===== config.mk =====
export PLATFORM = asap7
export DESIGN_NAME = sha_msg_packer
export DESIGN_NICKNAME = d
export VERILOG_FILES = /design/src/rtl/sha_msg_packer.sv
export SDC_FILE = /design/constraint.sdc
export NUM_CORES = 1
export LEC_CHECK = 0
export BUFFER_PORTS_ARGS = -buffer_cell BUFx3_ASAP7_75t_R
export CORE_ASPECT_RATIO = 2
export CORE_MARGIN = 2.5
export CORE_UTILIZATION = 53
export CORNER = TC
export CTS_CLUSTER_DIAMETER = 20
export DETAILED_ROUTE_END_ITERATION = 10
export GPL_TIMING_DRIVEN = 0
export PLACE_DENSITY = 0.78
export SLEW_MARGIN = 40
export SYNTH_ARGS = -nofsm -noshare
export SYNTH_HDL_FRONTEND = slang
export SYNTH_SLANG_ARGS = --single-unit

===== constraint.sdc =====
# times in ps, capacitances in fF
create_clock -name clk -period 1140 [get_ports clk]
set_input_delay 114 -clock clk [delete_from_list [all_inputs] [get_ports clk]]
set_output_delay 114 -clock clk [all_outputs]
set_load 1 [all_outputs]

===== src/rtl/sha_msg_packer.sv =====
// Packs an incoming byte stream into a single 440-bit SHA message block.
// Optional idle-timeout flush of partial messages: define SHA_MSG_TIMEOUT_EN.
module sha_msg_packer #(
  parameter int unsigned MAX_BYTES   = 55,
  parameter int unsigned TIMEOUT_CYC = 1000
) (
  input  logic         clk,
  input  logic         rst_n,
  input  logic         in_valid,
  input  logic [7:0]   in_byte,
  input  logic         in_last,
  output logic         in_ready,
  output logic         msg_valid,
  output logic [439:0] msg_word,
  output logic [5:0]   byte_valid,
  input  logic         hash_done,
  output logic         trunc_o
);

  localparam int unsigned WordW = 440;

  if (MAX_BYTES < 1 || MAX_BYTES > 55) begin : gen_bad_max
    $error("MAX_BYTES must be in 1..55");
  end
  if (TIMEOUT_CYC < 1) begin : gen_bad_timeout
    $error("TIMEOUT_CYC must be at least 1");
  end

  typedef enum logic [2:0] {
    StIdle,
    StCollect,
    StEmit,
    StWaitHash,
    StDrain
  } state_e;

  state_e             state_q, state_d;
  logic [5:0]         count_q, count_d;
  logic [WordW-1:0]   word_q, word_d;
  logic               trunc_q, trunc_d;
  logic               accept;
  logic               to_hit;
  logic [5:0]         max_cnt;

  assign max_cnt = 6'(MAX_BYTES);
  assign accept  = in_valid && in_ready;

`ifdef SHA_MSG_TIMEOUT_EN
  localparam int unsigned ToW = $clog2(TIMEOUT_CYC + 1);

  logic [ToW-1:0] to_q, to_d;

  // Fires on the edge where the idle count would reach TIMEOUT_CYC.
  assign to_hit = (state_q == StCollect) && !accept && (to_q == ToW'(TIMEOUT_CYC - 1));

  always_comb begin
    to_d = to_q;
    if (accept) begin
      to_d = '0;
    end else if (state_q == StCollect && !to_hit) begin
      to_d = to_q + ToW'(1);
    end
  end

  always_ff @(posedge clk or negedge rst_n) begin
    if (!rst_n) begin
      to_q <= '0;
    end else begin
      to_q <= to_d;
    end
  end
`else
  assign to_hit = 1'b0;
`endif

  always_comb begin
    state_d = state_q;
    count_d = count_q;
    word_d  = word_q;
    trunc_d = trunc_q;
    unique case (state_q)
      StIdle: begin
        if (accept) begin
          // Fresh message: wipe the previous payload so nothing stale survives.
          word_d              = '0;
          word_d[WordW-1 -: 8] = in_byte;
          count_d             = 6'd1;
          trunc_d             = 1'b0;
          if (in_last) begin
            state_d = StEmit;
          end else if (max_cnt == 6'd1) begin
            trunc_d = 1'b1;
            state_d = StDrain;
          end else begin
            state_d = StCollect;
          end
        end
      end
      StCollect: begin
        if (accept) begin
          if (count_q < max_cnt) begin
            word_d[(WordW - 8) - 8 * int'(count_q) +: 8] = in_byte;
            count_d = count_q + 6'd1;
          end
          if (in_last) begin
            state_d = StEmit;
          end else if (count_q + 6'd1 >= max_cnt) begin
            trunc_d = 1'b1;
            state_d = StDrain;
          end
        end else if (to_hit) begin
          state_d = StEmit;
        end
      end
      StDrain: begin
        if (accept && in_last) begin
          state_d = StEmit;
        end
      end
      StEmit: begin
        state_d = StWaitHash;
      end
      StWaitHash: begin
        if (hash_done) begin
          state_d = StIdle;
        end
      end
      default: begin
        state_d = StIdle;
      end
    endcase
  end

  always_ff @(posedge clk or negedge rst_n) begin
    if (!rst_n) begin
      state_q <= StIdle;
      count_q <= '0;
      word_q  <= '0;
      trunc_q <= 1'b0;
    end else begin
      state_q <= state_d;
      count_q <= count_d;
      word_q  <= word_d;
      trunc_q <= trunc_d;
    end
  end

  always_comb begin
    in_ready   = (state_q == StIdle) || (state_q == StCollect) || (state_q == StDrain);
    msg_valid  = (state_q == StEmit);
    msg_word   = word_q;
    byte_valid = count_q;
    trunc_o    = trunc_q;
  end

endmodule


==> results of run 1 <==
logic make-up (layout without fill, tap and decap cells):
kind of cell | Yosys count | count (layout) | synth area share, %
buffers and inverters | 585 | 1086 | 9.920
other | 1 | 450 | 0.01418
AO/OA/AOI/OAI | 510 | 510 | 17.37
XOR/XNOR | 2 | 2 | 0.1040
adder cells (fa/ha/maj) | 1 | 1 | 0.06616
flip-flops | 450 | 450 | 55.29
AND/OR/NAND/NOR | 578 | 578 | 17.23
registers in the layout, summed over array words and instances (netlist names):
signal / flops
state_q: 3
byte_valid: 6
trunc_o: 1
msg_word: 440
worst min-delay path by stage:
stage | depth (start not counted) | from | endpoint
2_1_floorplan | 1 | msg_word[191]$_DFFE_PN0P_ | msg_word[191]$_DFFE_PN0P_
3_3_place_gp | 1 | msg_word[188]$_DFFE_PN0P_ | msg_word[188]$_DFFE_PN0P_
3_5_place_dp | 1 | msg_word[284]$_DFFE_PN0P_ | msg_word[284]$_DFFE_PN0P_
4_1_cts | 1 | rst_n | msg_word[313]$_DFFE_PN0P_
5_1_grt | 1 | rst_n | msg_word[313]$_DFFE_PN0P_
6_report | 1 | rst_n | msg_word[313]$_DFFE_PN0P_
cell usage in the layout, fill, tap and decap left out, drive strengths merged, types with 64 or more instances in the layout:
cell type / Yosys / final
AND2: 82 / 82
AND3: 206 / 206
AO21: 217 / 217
AO32: 112 / 112
BUF: 125 / 623
DFFASRHQN: 450 / 450
INV: 460 / 463
NAND2: 64 / 64
OAI21: 87 / 87
OR3: 98 / 98
TIEHI: 1 / 450
routing by layer:
layer | up-vias | GRT usage (%)
M1 | 8453 | -
M2 | 13840 | 27.33
M3 | 2618 | 28.11
M4 | 308 | 6.674
M5 | 2 | 3.587
M6 | 0 | 0
M7 | - | 0
stage by stage:
| step | utilization [%] | power (W) |
|---|---|---|
| 6_report | 67.35 | 0.0009971 |
| 5_1_grt | 67.35 | 0.001024 |
| 2_1_floorplan | - | 0.0005811 |
| 3_5_place_dp | 65.86 | 0.0007009 |
| 4_1_cts | 67.28 | 0.0009941 |
| 3_3_place_gp | 65.46 | 0.0006955 |
area by class of cell:
class	count	area share, %
plain buffers	125	2.685
tie cells	450	5.090
multi-input cells	1091	27.74
clock inverters	3	0.06410
clock buffers	31	2.040
repair buffers	467	11.15
inverters	460	5.230
flip-flops and latches	450	44.12
well taps	250	1.885
power by group through the flow:
stage / clock network [W] / registers [W] / logic [W]
after floorplan: 0 / 0.000335 / 0.000247
final: 0.000298 / 0.000330 / 0.000369
after global placement: 0 / 0.000337 / 0.000358
after detailed placement: 0 / 0.000337 / 0.000364
after CTS: 0.000299 / 0.000330 / 0.000365
after global routing: 0.000311 / 0.000331 / 0.000383
critical path, delay by kind of cell (launching register included):
family / cells / cell delay [ps]
AO/OA/AOI/OAI: 2 / 57
AND/OR/NAND/NOR: 4 / 159
flip-flops: 1 / 82
adder cells (fa/ha/maj): 1 / 45
buffers and inverters: 7 / 184
==> metrics.txt, run 1 <==
die height 39.12 um; Fin Hold WS 16.89 ps; clock network fraction of design power 29.9%; # hold bufs at CTS 0; Required @ worst endpoint 1208 ps; max cap viols 0; worst setup path class reg2reg; Clock Latency Late Sink 94 ps; fraction of layout cells with a size suffix above 1 25.77%; area leader, netlist DFFASRHQNx1; Final Hold Violating Endpoints 0; worst slew pin tran 204.3 ps; Synth Cell Area 308.5 um2; routed wl M4 1805 um; synth unique cells 43; # setup viols final 0; Synth top area share 55.29%; Die ar. 863.0 um2; vias 25.22k; Seq/Total Area, Yosys 55.29%; Non-Filler Instances 3327; ant diodes 0; vias in the first global route 22.07k; WL M3 4969 um; Rows 125; Pwr Density 2579 nW/um2; Slew HR 36.17%; Detail Route Antenna Nets 0; crit path time final 564.8 ps; CP max-delay cell DFFASRHQNx1; net switching power of the design 0.0004103 W; DIE WIDTH 22.06 um; RSZ-0062 raised after global routing no; combinational share of power 37.0%; post-CTS setup buffer count 0; area of the core 574.1 um2; TritonCTS clock tree built; Leakage 328.6 nW; critical path fanouts, max 10; top cells by area, synth DFFASRHQNx1, INVx1, AO21x1; CTS Sinks 450; type of origin of the critical path flip-flop; crit path capture type flip-flop; Final period util 49.55%; CP Launch Point byte_valid[2]$_DFFE_PN0P_; CTS H-tree lvls 1; Place WS 596.3 ps; PortBufs 461; CP max stage delay 82 ps; fillers 2989; worst reg2reg path depth 14; Worst VDD drop 0.001289 V; worst hold path type in2async; CTS clock-pin slew for the worst setup and hold paths 20 ps; Final Skew 11.55 ps; WL per Instance 3.016 um; Seq cells post-synth 450; post-CTS sizing 0; Area Overhead vs Synth 25.34%; GRT Overall Usage 13.43%; async set or reset register ratio after synthesis 100.0%; cell count after synthesis 2127; Placed Cells 3292; # DRC 0; synth warn 1; first-pass GRT wire length 14250 um; worst path cell trace BUFx6f -> INVx2 -> BUFx4f -> AND4x1 -> AND2x2 -> FAx1 -> BUFx2 -> INVx2 -> OA211x2 -> BUFx6f -> BUFx12f -> AND4x1 -> OR3x1 -> OAI21x1; final estimated routing congestion in global placement 0.6125; ys flop type DFFASRHQNx1; wl on M2 2820 um; Nets 3080; Fmax 1770 MHz; Pint 0.0005864 W; Post-Place Cell Area 378.1 um2; origin of the critical flop-to-flop path byte_valid[2]$_DFFE_PN0P_; Critical R2R Capture msg_word[20]$_DFFE_PN0P_; CP endpoint msg_word[20]$_DFFE_PN0P_; pin count of the biggest net entering global routing 89; Reg power frac 33.1%; Top Ports 462; Syn Area/Cell 0.1450 um2; Reg2Reg Setup Slack 575 ps; post-route cell area 386.7 um2; CTS root buf BUFx8; Fin Setup TNS 0 ps; outcome completed; count leader, synth INVx1; TritonCTS Buffers 21; worst path arrival time 633 ps; Final Max Slew Viols 0; placed wire-length estimate 7920 um; Longest Clk Path Bufs 3; switching portion of total power 41.15%; Synth top cells by count INVx1, DFFASRHQNx1, AO21x1; first-pass iteration count of the detailed router 4; grt ovf 0; Vias per Instance 7.580; slack of the critical path 575.2 ps; Routed WL 10030 um; Sequential Area 170.6 um2; 1st-iter DRT viols 591; Initial Util 53.74%; Multi-input gate area 107.3 um2
No activity file was read; power rests on OpenSTA's default activity.
==> run 2, diff against run 1 <==
--- a/config.mk
+++ b/config.mk
@@ -5,6 +5,7 @@
 export SDC_FILE = /design/constraint.sdc
 export NUM_CORES = 1
 export LEC_CHECK = 0
+export ABC_AREA = 1
 export BUFFER_PORTS_ARGS = -buffer_cell BUFx3_ASAP7_75t_R
 export CORE_ASPECT_RATIO = 2
 export CORE_MARGIN = 2.5
@@ -13,7 +14,7 @@
 export CTS_CLUSTER_DIAMETER = 20
 export DETAILED_ROUTE_END_ITERATION = 10
 export GPL_TIMING_DRIVEN = 0
-export PLACE_DENSITY = 0.78
+export PLACE_DENSITY = 0.77
 export SLEW_MARGIN = 40
 export SYNTH_ARGS = -nofsm -noshare
 export SYNTH_HDL_FRONTEND = slang
==> constraint.sdc (replaced) <==
# times in ps, capacitances in fF
create_clock -name clk -period 560 [get_ports clk]
set_input_delay 56 -clock clk [delete_from_list [all_inputs] [get_ports clk]]
set_output_delay 56 -clock clk [all_outputs]
set_load 1 [all_outputs]
==> metrics.txt, run 2 <==
outcome completed (unchanged); grt ovf 0 (unchanged); # DRC 0 (unchanged); worst hold path type in2async (unchanged); crit path time final 547.9 ps (was 564.8 ps); CTS clock-pin slew for the worst setup and hold paths 21 ps (was 20 ps); Pwr Density 6241 nW/um2 (was 2579 nW/um2); Worst VDD drop 0.002953 V (was 0.001289 V); Die ar. 936.6 um2 (was 863.0 um2); # setup viols final 0 (unchanged); CP Launch Point byte_valid[1]$_DFFE_PN0P_ (was byte_valid[2]$_DFFE_PN0P_); CTS Sinks 450 (unchanged); CTS root buf BUFx8 (unchanged); crit path capture type flip-flop (unchanged); DIE WIDTH 22.93 um (was 22.06 um); highest-count cells in the layout ignoring fill and taps INVx1, BUFx3, DFFASRHQNx1, TIEHIx1, OAI21x1 (was BUFx3, INVx1, DFFASRHQNx1, TIEHIx1, AO21x1); Synth top cells by count INVx1, DFFASRHQNx1, OAI21x1 (was INVx1, DFFASRHQNx1, AO21x1); Largest register FFs 440 (unchanged); Rows 132 (was 125); type of origin of the critical path flip-flop (unchanged); TritonCTS Buffers 22 (was 21); Final Hold Violating Endpoints 0 (unchanged); PortBufs 461 (unchanged); top cells by area, synth DFFASRHQNx1, OAI21x1, NAND2x1 (was DFFASRHQNx1, INVx1, AO21x1); Leakage 334.3 nW (was 328.6 nW); ys flop type DFFASRHQNx1 (unchanged); Seq/Total Area, Yosys 50.08% (was 55.29%); Slew HR 41.83% (was 36.17%); Final Max Slew Viols 0 (unchanged); WL per Instance 2.947 um (was 3.016 um); count leader, synth INVx1 (unchanged); Clock Latency Late Sink 97 ps (was 94 ps); post-route cell area 420.9 um2 (was 386.7 um2); Initial Util 53.47% (was 53.74%); Top Ports 462 (unchanged); synth warn 1 (unchanged); Fmax 1825 MHz (was 1770 MHz); most common cell after layout, fill and taps aside INVx1 (was BUFx3); ant diodes 0 (unchanged); vias in the first global route 23.28k (was 22.07k); max cap viols 0 (unchanged); final estimated routing congestion in global placement 0.6114 (was 0.6125); Final Skew 11.16 ps (was 11.55 ps); Nets 3306 (was 3080); area of the core 637.0 um2 (was 574.1 um2); async set or reset register ratio after synthesis 100.0% (unchanged); worst path cell trace INVx2 -> AND5x2 -> FAx1 -> BUFx2 -> INVx1 -> BUFx2 -> BUFx2 -> AOI21x1 -> NOR2x1 -> OAI21x1 (was BUFx6f -> INVx2 -> BUFx4f -> AND4x1 -> AND2x2 -> FAx1 -> BUFx2 -> INVx2 -> OA211x2 -> BUFx6f -> BUFx12f -> AND4x1 -> OR3x1 -> OAI21x1); origin of the critical flop-to-flop path byte_valid[1]$_DFFE_PN0P_ (was byte_valid[2]$_DFFE_PN0P_); 1st-iter DRT viols 440 (was 591); Vias per Instance 7.218 (was 7.580); CP max-delay cell DFFASRHQNx1 (unchanged); Reg2Reg Setup Slack 12 ps (was 575 ps); Required @ worst endpoint 631 ps (was 1208 ps); CTS H-tree lvls 1 (unchanged); Area Overhead vs Synth 23.55% (was 25.34%); Critical R2R Capture msg_word[85]$_DFFE_PN0P_ (was msg_word[20]$_DFFE_PN0P_); worst setup path class reg2reg (unchanged); synth unique cells 38 (was 43); pin count of the biggest net entering global routing 95 (was 89); Detail Route Antenna Nets 0 (unchanged); fraction of layout cells with a size suffix above 1 22.65% (was 25.77%); TritonCTS clock tree built (unchanged); area leader, netlist DFFASRHQNx1 (unchanged); overall power 0.002627 W (was 0.0009971 W); die height 40.85 um (was 39.12 um); Longest Clk Path Bufs 3 (unchanged); first-pass GRT wire length 15090 um (was 14250 um); Post-Place Cell Area 410.6 um2 (was 378.1 um2); worst slew pin tran 186.1 ps (was 204.3 ps); GRT Overall Usage 13.09% (was 13.43%); RSZ-0062 raised after global routing yes (was no); Synth Cell Area 340.6 um2 (was 308.5 um2); worst path arrival time 618 ps (was 633 ps); CP max stage delay 86 ps (was 82 ps); Final period util 97.83% (was 49.55%); Syn Area/Cell 0.1458 um2 (was 0.1450 um2); placed wire-length estimate 8537 um (was 7920 um); first-pass iteration count of the detailed router 4 (unchanged); worst reg2reg path depth 10 (was 14); cell count after synthesis 2337 (was 2127); vias 25.77k (was 25.22k); Synth top area share 50.08% (was 55.29%); CP most frequent cell BUFx2; Routed WL 10530 um (was 10030 um); critical path fanouts, max 10 (unchanged); Seq cells post-synth 450 (unchanged)
-- run 2: worst max-delay path by stage --
stage	to	depth (start not counted)
2_1_floorplan	msg_word[16]$_DFFE_PN0P_	10
3_3_place_gp	msg_word[411]$_DFFE_PN0P_	1
3_5_place_dp	msg_word[24]$_DFFE_PN0P_	10
4_1_cts	msg_word[24]$_DFFE_PN0P_	10
5_1_grt	msg_word[85]$_DFFE_PN0P_	11
6_report	msg_word[85]$_DFFE_PN0P_	10
-- run 2: per-stage QoR --
step                      util [%]  hold WS, ps  TNS [ps]  setup WS [ps]  cells
after CTS                    66.03        1.737         0          17.14   3570
final                        66.07        7.341         0          12.14   3571
after floorplan                  -        34.84         0          93.10   2786
after global routing         66.07        1.340    -1.269        -0.9272   3571
after global placement       64.09        55.72    -17536         -75.91   3511
after detailed placement     64.46        56.27         0          23.59   3516
-- run 2: logic make-up after synthesis --
family	count (synthesis)	share of synthesized area, %
flip-flops	450	50.08
adder cells (fa/ha/maj)	1	0.05992
XOR/XNOR	1	0.04708
AO/OA/AOI/OAI	555	19.41
buffers and inverters	617	9.344
other	1	0.01284
AND/OR/NAND/NOR	712	21.05
-- run 2: power by group --
part           leakage [nW]  switching [W]  internal (W)
Clock                  13.5       0.000326      0.000314
Sequential             65.3      0.0000381      0.000706
Combinational           255       0.000894      0.000348
-- run 2: routing by layer --
layer,vias to the layer above,track usage (%),wire length [um]
M6,0,0,1
M7,-,0,0
M3,2199,28.77,5442
M5,2,2.939,375
M2,14480,26.02,3134
M1,8798,-,-
M4,295,5.837,1572
-- run 2: cell type report --
cell class | count | area (um2)
Sequential cell | 450 | 170.6
Tap cell | 264 | 7.698
Timing Repair Buffer | 482 | 43.92
Buffer | 118 | 9.827
Clock inverter | 7 | 0.6415
Clock buffer | 32 | 8.267
Inverter | 499 | 22.02
Fill cell | 3420 | 216.2
Multi-Input combinational cell | 1269 | 138.2
Tie cell | 450 | 19.68
-- run 2: worst max-delay path: cells and delay by family, from the launching register on --
family / cells / cell delay [ps]
AOI/OAI and AO/OA: 2 / 67
adders and majority gates: 1 / 76
buffers and inverters: 5 / 189
DFF: 1 / 86
and+or+nand+nor: 2 / 96
-- run 2: timing repair --
item	4_1_cts	5_1_grt
hold buffers	15	0
endpoints found under the hold margin	71	0
endpoints found under the setup margin	0	6
resized for setup	0	2
setup buffers	0	1
==> run 3, diff against run 2 <==
--- a/config.mk
+++ b/config.mk
@@ -7,14 +7,16 @@
 export LEC_CHECK = 0
 export ABC_AREA = 1
 export BUFFER_PORTS_ARGS = -buffer_cell BUFx3_ASAP7_75t_R
+export CELL_PAD_IN_SITES_DETAIL_PLACEMENT = 1
+export CELL_PAD_IN_SITES_GLOBAL_PLACEMENT = 2
 export CORE_ASPECT_RATIO = 2
 export CORE_MARGIN = 2.5
-export CORE_UTILIZATION = 53
+export CORE_UTILIZATION = 38
 export CORNER = TC
 export CTS_CLUSTER_DIAMETER = 20
 export DETAILED_ROUTE_END_ITERATION = 10
 export GPL_TIMING_DRIVEN = 0
-export PLACE_DENSITY = 0.77
+export PLACE_DENSITY_LB_ADDON = 0.1
 export SLEW_MARGIN = 40
 export SYNTH_ARGS = -nofsm -noshare
 export SYNTH_HDL_FRONTEND = slang
==> metrics.txt, run 3 (synthesis gave the netlist of run 2 again) <==
Fin Hold WS 8.439 ps (was 7.341 ps); Clock Latency Late Sink 96 ps (was 97 ps); Final period util 98.09% (was 97.83%); DIE WIDTH 26.17 um (was 22.93 um); Nets 3317 (was 3306); Required @ worst endpoint 631 ps (about the same); worst path bufs/invs 5 (unchanged); Final Skew 9.467 ps (was 11.16 ps); 1st-iter DRT viols 425 (was 440); TritonCTS clock tree built (unchanged); PortBufs 461 (unchanged); Top delay family on crit path buffers and inverters (unchanged); placed wire-length estimate 9621 um (was 8537 um); Worst VDD drop 0.003362 V (was 0.002953 V); worst hold path type in2async (unchanged); Detail Route Antenna Nets 0 (unchanged); fillers 5862 (was 3420); Largest register FFs 440 (unchanged); CTS H-tree lvls 1 (unchanged); CP max stage delay 85 ps (was 86 ps); fraction of layout cells with a size suffix above 1 22.94% (was 22.65%); # setup viols final 0 (unchanged); Final Hold Violating Endpoints 0 (unchanged); first-pass iteration count of the detailed router 4 (unchanged); Final Max Slew Viols 0 (unchanged); origin of the critical flop-to-flop path byte_valid[1]$_DFFE_PN0P_ (unchanged); Leakage 337.2 nW (was 334.3 nW); area of the core 889.3 um2 (was 637.0 um2); pin count of the biggest net entering global routing 81 (was 95); vias in the first global route 23.77k (was 23.28k); CTS root buf BUFx8 (unchanged); CP max-delay cell DFFASRHQNx1 (unchanged); Routed WL 11810 um (was 10530 um); final estimated routing congestion in global placement 0.5923 (was 0.6114); die height 47.34 um (was 40.85 um); CTS clock-pin slew for the worst setup and hold paths 21 ps (about the same); CP most frequent cell BUFx2 (unchanged); type of origin of the critical path flip-flop (unchanged); grt ovf 0 (unchanged); overall power 0.002672 W (was 0.002627 W); Die ar. 1239 um2 (was 936.6 um2); CTS Sinks 450 (unchanged); max cap viols 0 (unchanged); Rows 156 (was 132); Top Ports 462 (unchanged); worst setup path class reg2reg (unchanged); Fmax 1821 MHz (was 1825 MHz); Non-Filler Instances 3630 (was 3571); outcome completed (unchanged); Area Overhead vs Synth 24.53% (was 23.55%); CP Launch Point byte_valid[1]$_DFFE_PN0P_ (unchanged); Longest Clk Path Bufs 3 (unchanged); RSZ-0062 raised after global routing no (was yes); worst path arrival time 620 ps (was 618 ps); vias 25.51k (was 25.77k); TritonCTS Buffers 23 (was 22); worst slew pin tran 209.2 ps (was 186.1 ps); first-pass GRT wire length 16650 um (was 15090 um); Pwr Density 6299 nW/um2 (was 6241 nW/um2); crit path time final 549.3 ps (was 547.9 ps); # DRC 0 (unchanged); most common cell after layout, fill and taps aside INVx1 (unchanged); worst path cell trace INVx2 -> AND5x2 -> FAx1 -> BUFx2 -> INVx1 -> BUFx2 -> BUFx2 -> NAND3x1 -> AOI21x1 -> OAI21x1 (was INVx2 -> AND5x2 -> FAx1 -> BUFx2 -> INVx1 -> BUFx2 -> BUFx2 -> AOI21x1 -> NOR2x1 -> OAI21x1); Vias per Instance 7.028 (was 7.218); WL per Instance 3.253 um (was 2.947 um); Placed Cells 3565 (was 3516); GRT Overall Usage 11.11% (was 13.09%); crit path capture type flip-flop (unchanged); critical path fanouts, max 10 (unchanged); Initial Util 38.30% (was 53.47%); ant diodes 0 (unchanged); highest-count cells in the layout ignoring fill and taps INVx1, BUFx3, DFFASRHQNx1, TIEHIx1, OAI21x1 (unchanged); Slew HR 34.62% (was 41.83%)
[run 3: power by group]
part           switching [W]  leakage (nW)  internal [W]
combinational       0.000912           258      0.000357
clock               0.000339          13.8      0.000320
sequential         0.0000377          65.3      0.000706
total                0.00129           337       0.00138
[run 3: per-stage QoR]
step | worst slack (ps) | utilization [%] | TNS, ps | area (um2)
2_1_floorplan | 93.10 | - | 0 | 360.3
4_1_cts | 9.543 | 47.57 | 0 | 423.0
6_report | 10.71 | 47.70 | 0 | 424.2
3_5_place_dp | 10.62 | 46.38 | 0 | 412.5
3_3_place_gp | -131.1 | 46.07 | -27619 | 409.7
5_1_grt | 1.158 | 47.70 | 0 | 424.2
[run 3: routing by layer]
layer | global-route usage [%] | vias to the layer above | wire, um
M5 | 2.065 | 0 | 333
M6 | 0 | 0 | 0
M3 | 24.26 | 1476 | 6103
M4 | 4.833 | 215 | 1333
M2 | 22.63 | 15000 | 4039
M1 | - | 8820 | -
M7 | 0 | - | 0
[run 3: final timing paths]
check,end,slack (ps),depth (start not counted)
hold reg to reg,msg_word[249]$_DFFE_PN0P_,55,1
setup reg to reg,msg_word[75]$_DFFE_PN0P_,11,10
hold / removal,msg_word[412]$_DFFE_PN0P_,8,4
min in group clk,state_q[1]$_DFFE_PN0P_,15,5
max in group asynchronous,msg_word[233]$_DFFE_PN0P_,349,6
setup / recovery,msg_word[75]$_DFFE_PN0P_,11,10
[run 3: repair_timing]
item	CTS	global route
hold endpoints to repair	71	0
resized for setup	0	3
endpoints found under the setup margin	0	29
hold buffers	20	0
setup buffers	0	4
[run 3: tightest hold or removal path: stages]
cell and delay, ps:
BUFx2 13, BUFx2 17, BUFx12 22, BUFx24 26
[run 3: cell type report]
| class | instances | area, um2 | share of cell area, % |
|---|---|---|---|
| Inverter | 499 | 22.02 | 5.190 |
| Tap cell | 312 | 9.098 | 2.145 |
| Multi-Input combinational cell | 1269 | 138.3 | 32.60 |
| Clock inverter | 8 | 0.7144 | 0.1684 |
| Clock buffer | 32 | 8.398 | 1.980 |
| Timing Repair Buffer | 492 | 45.59 | 10.75 |
| Tie cell | 450 | 19.68 | 4.640 |
| Buffer | 118 | 9.827 | 2.317 |
| Sequential cell | 450 | 170.6 | 40.21 |
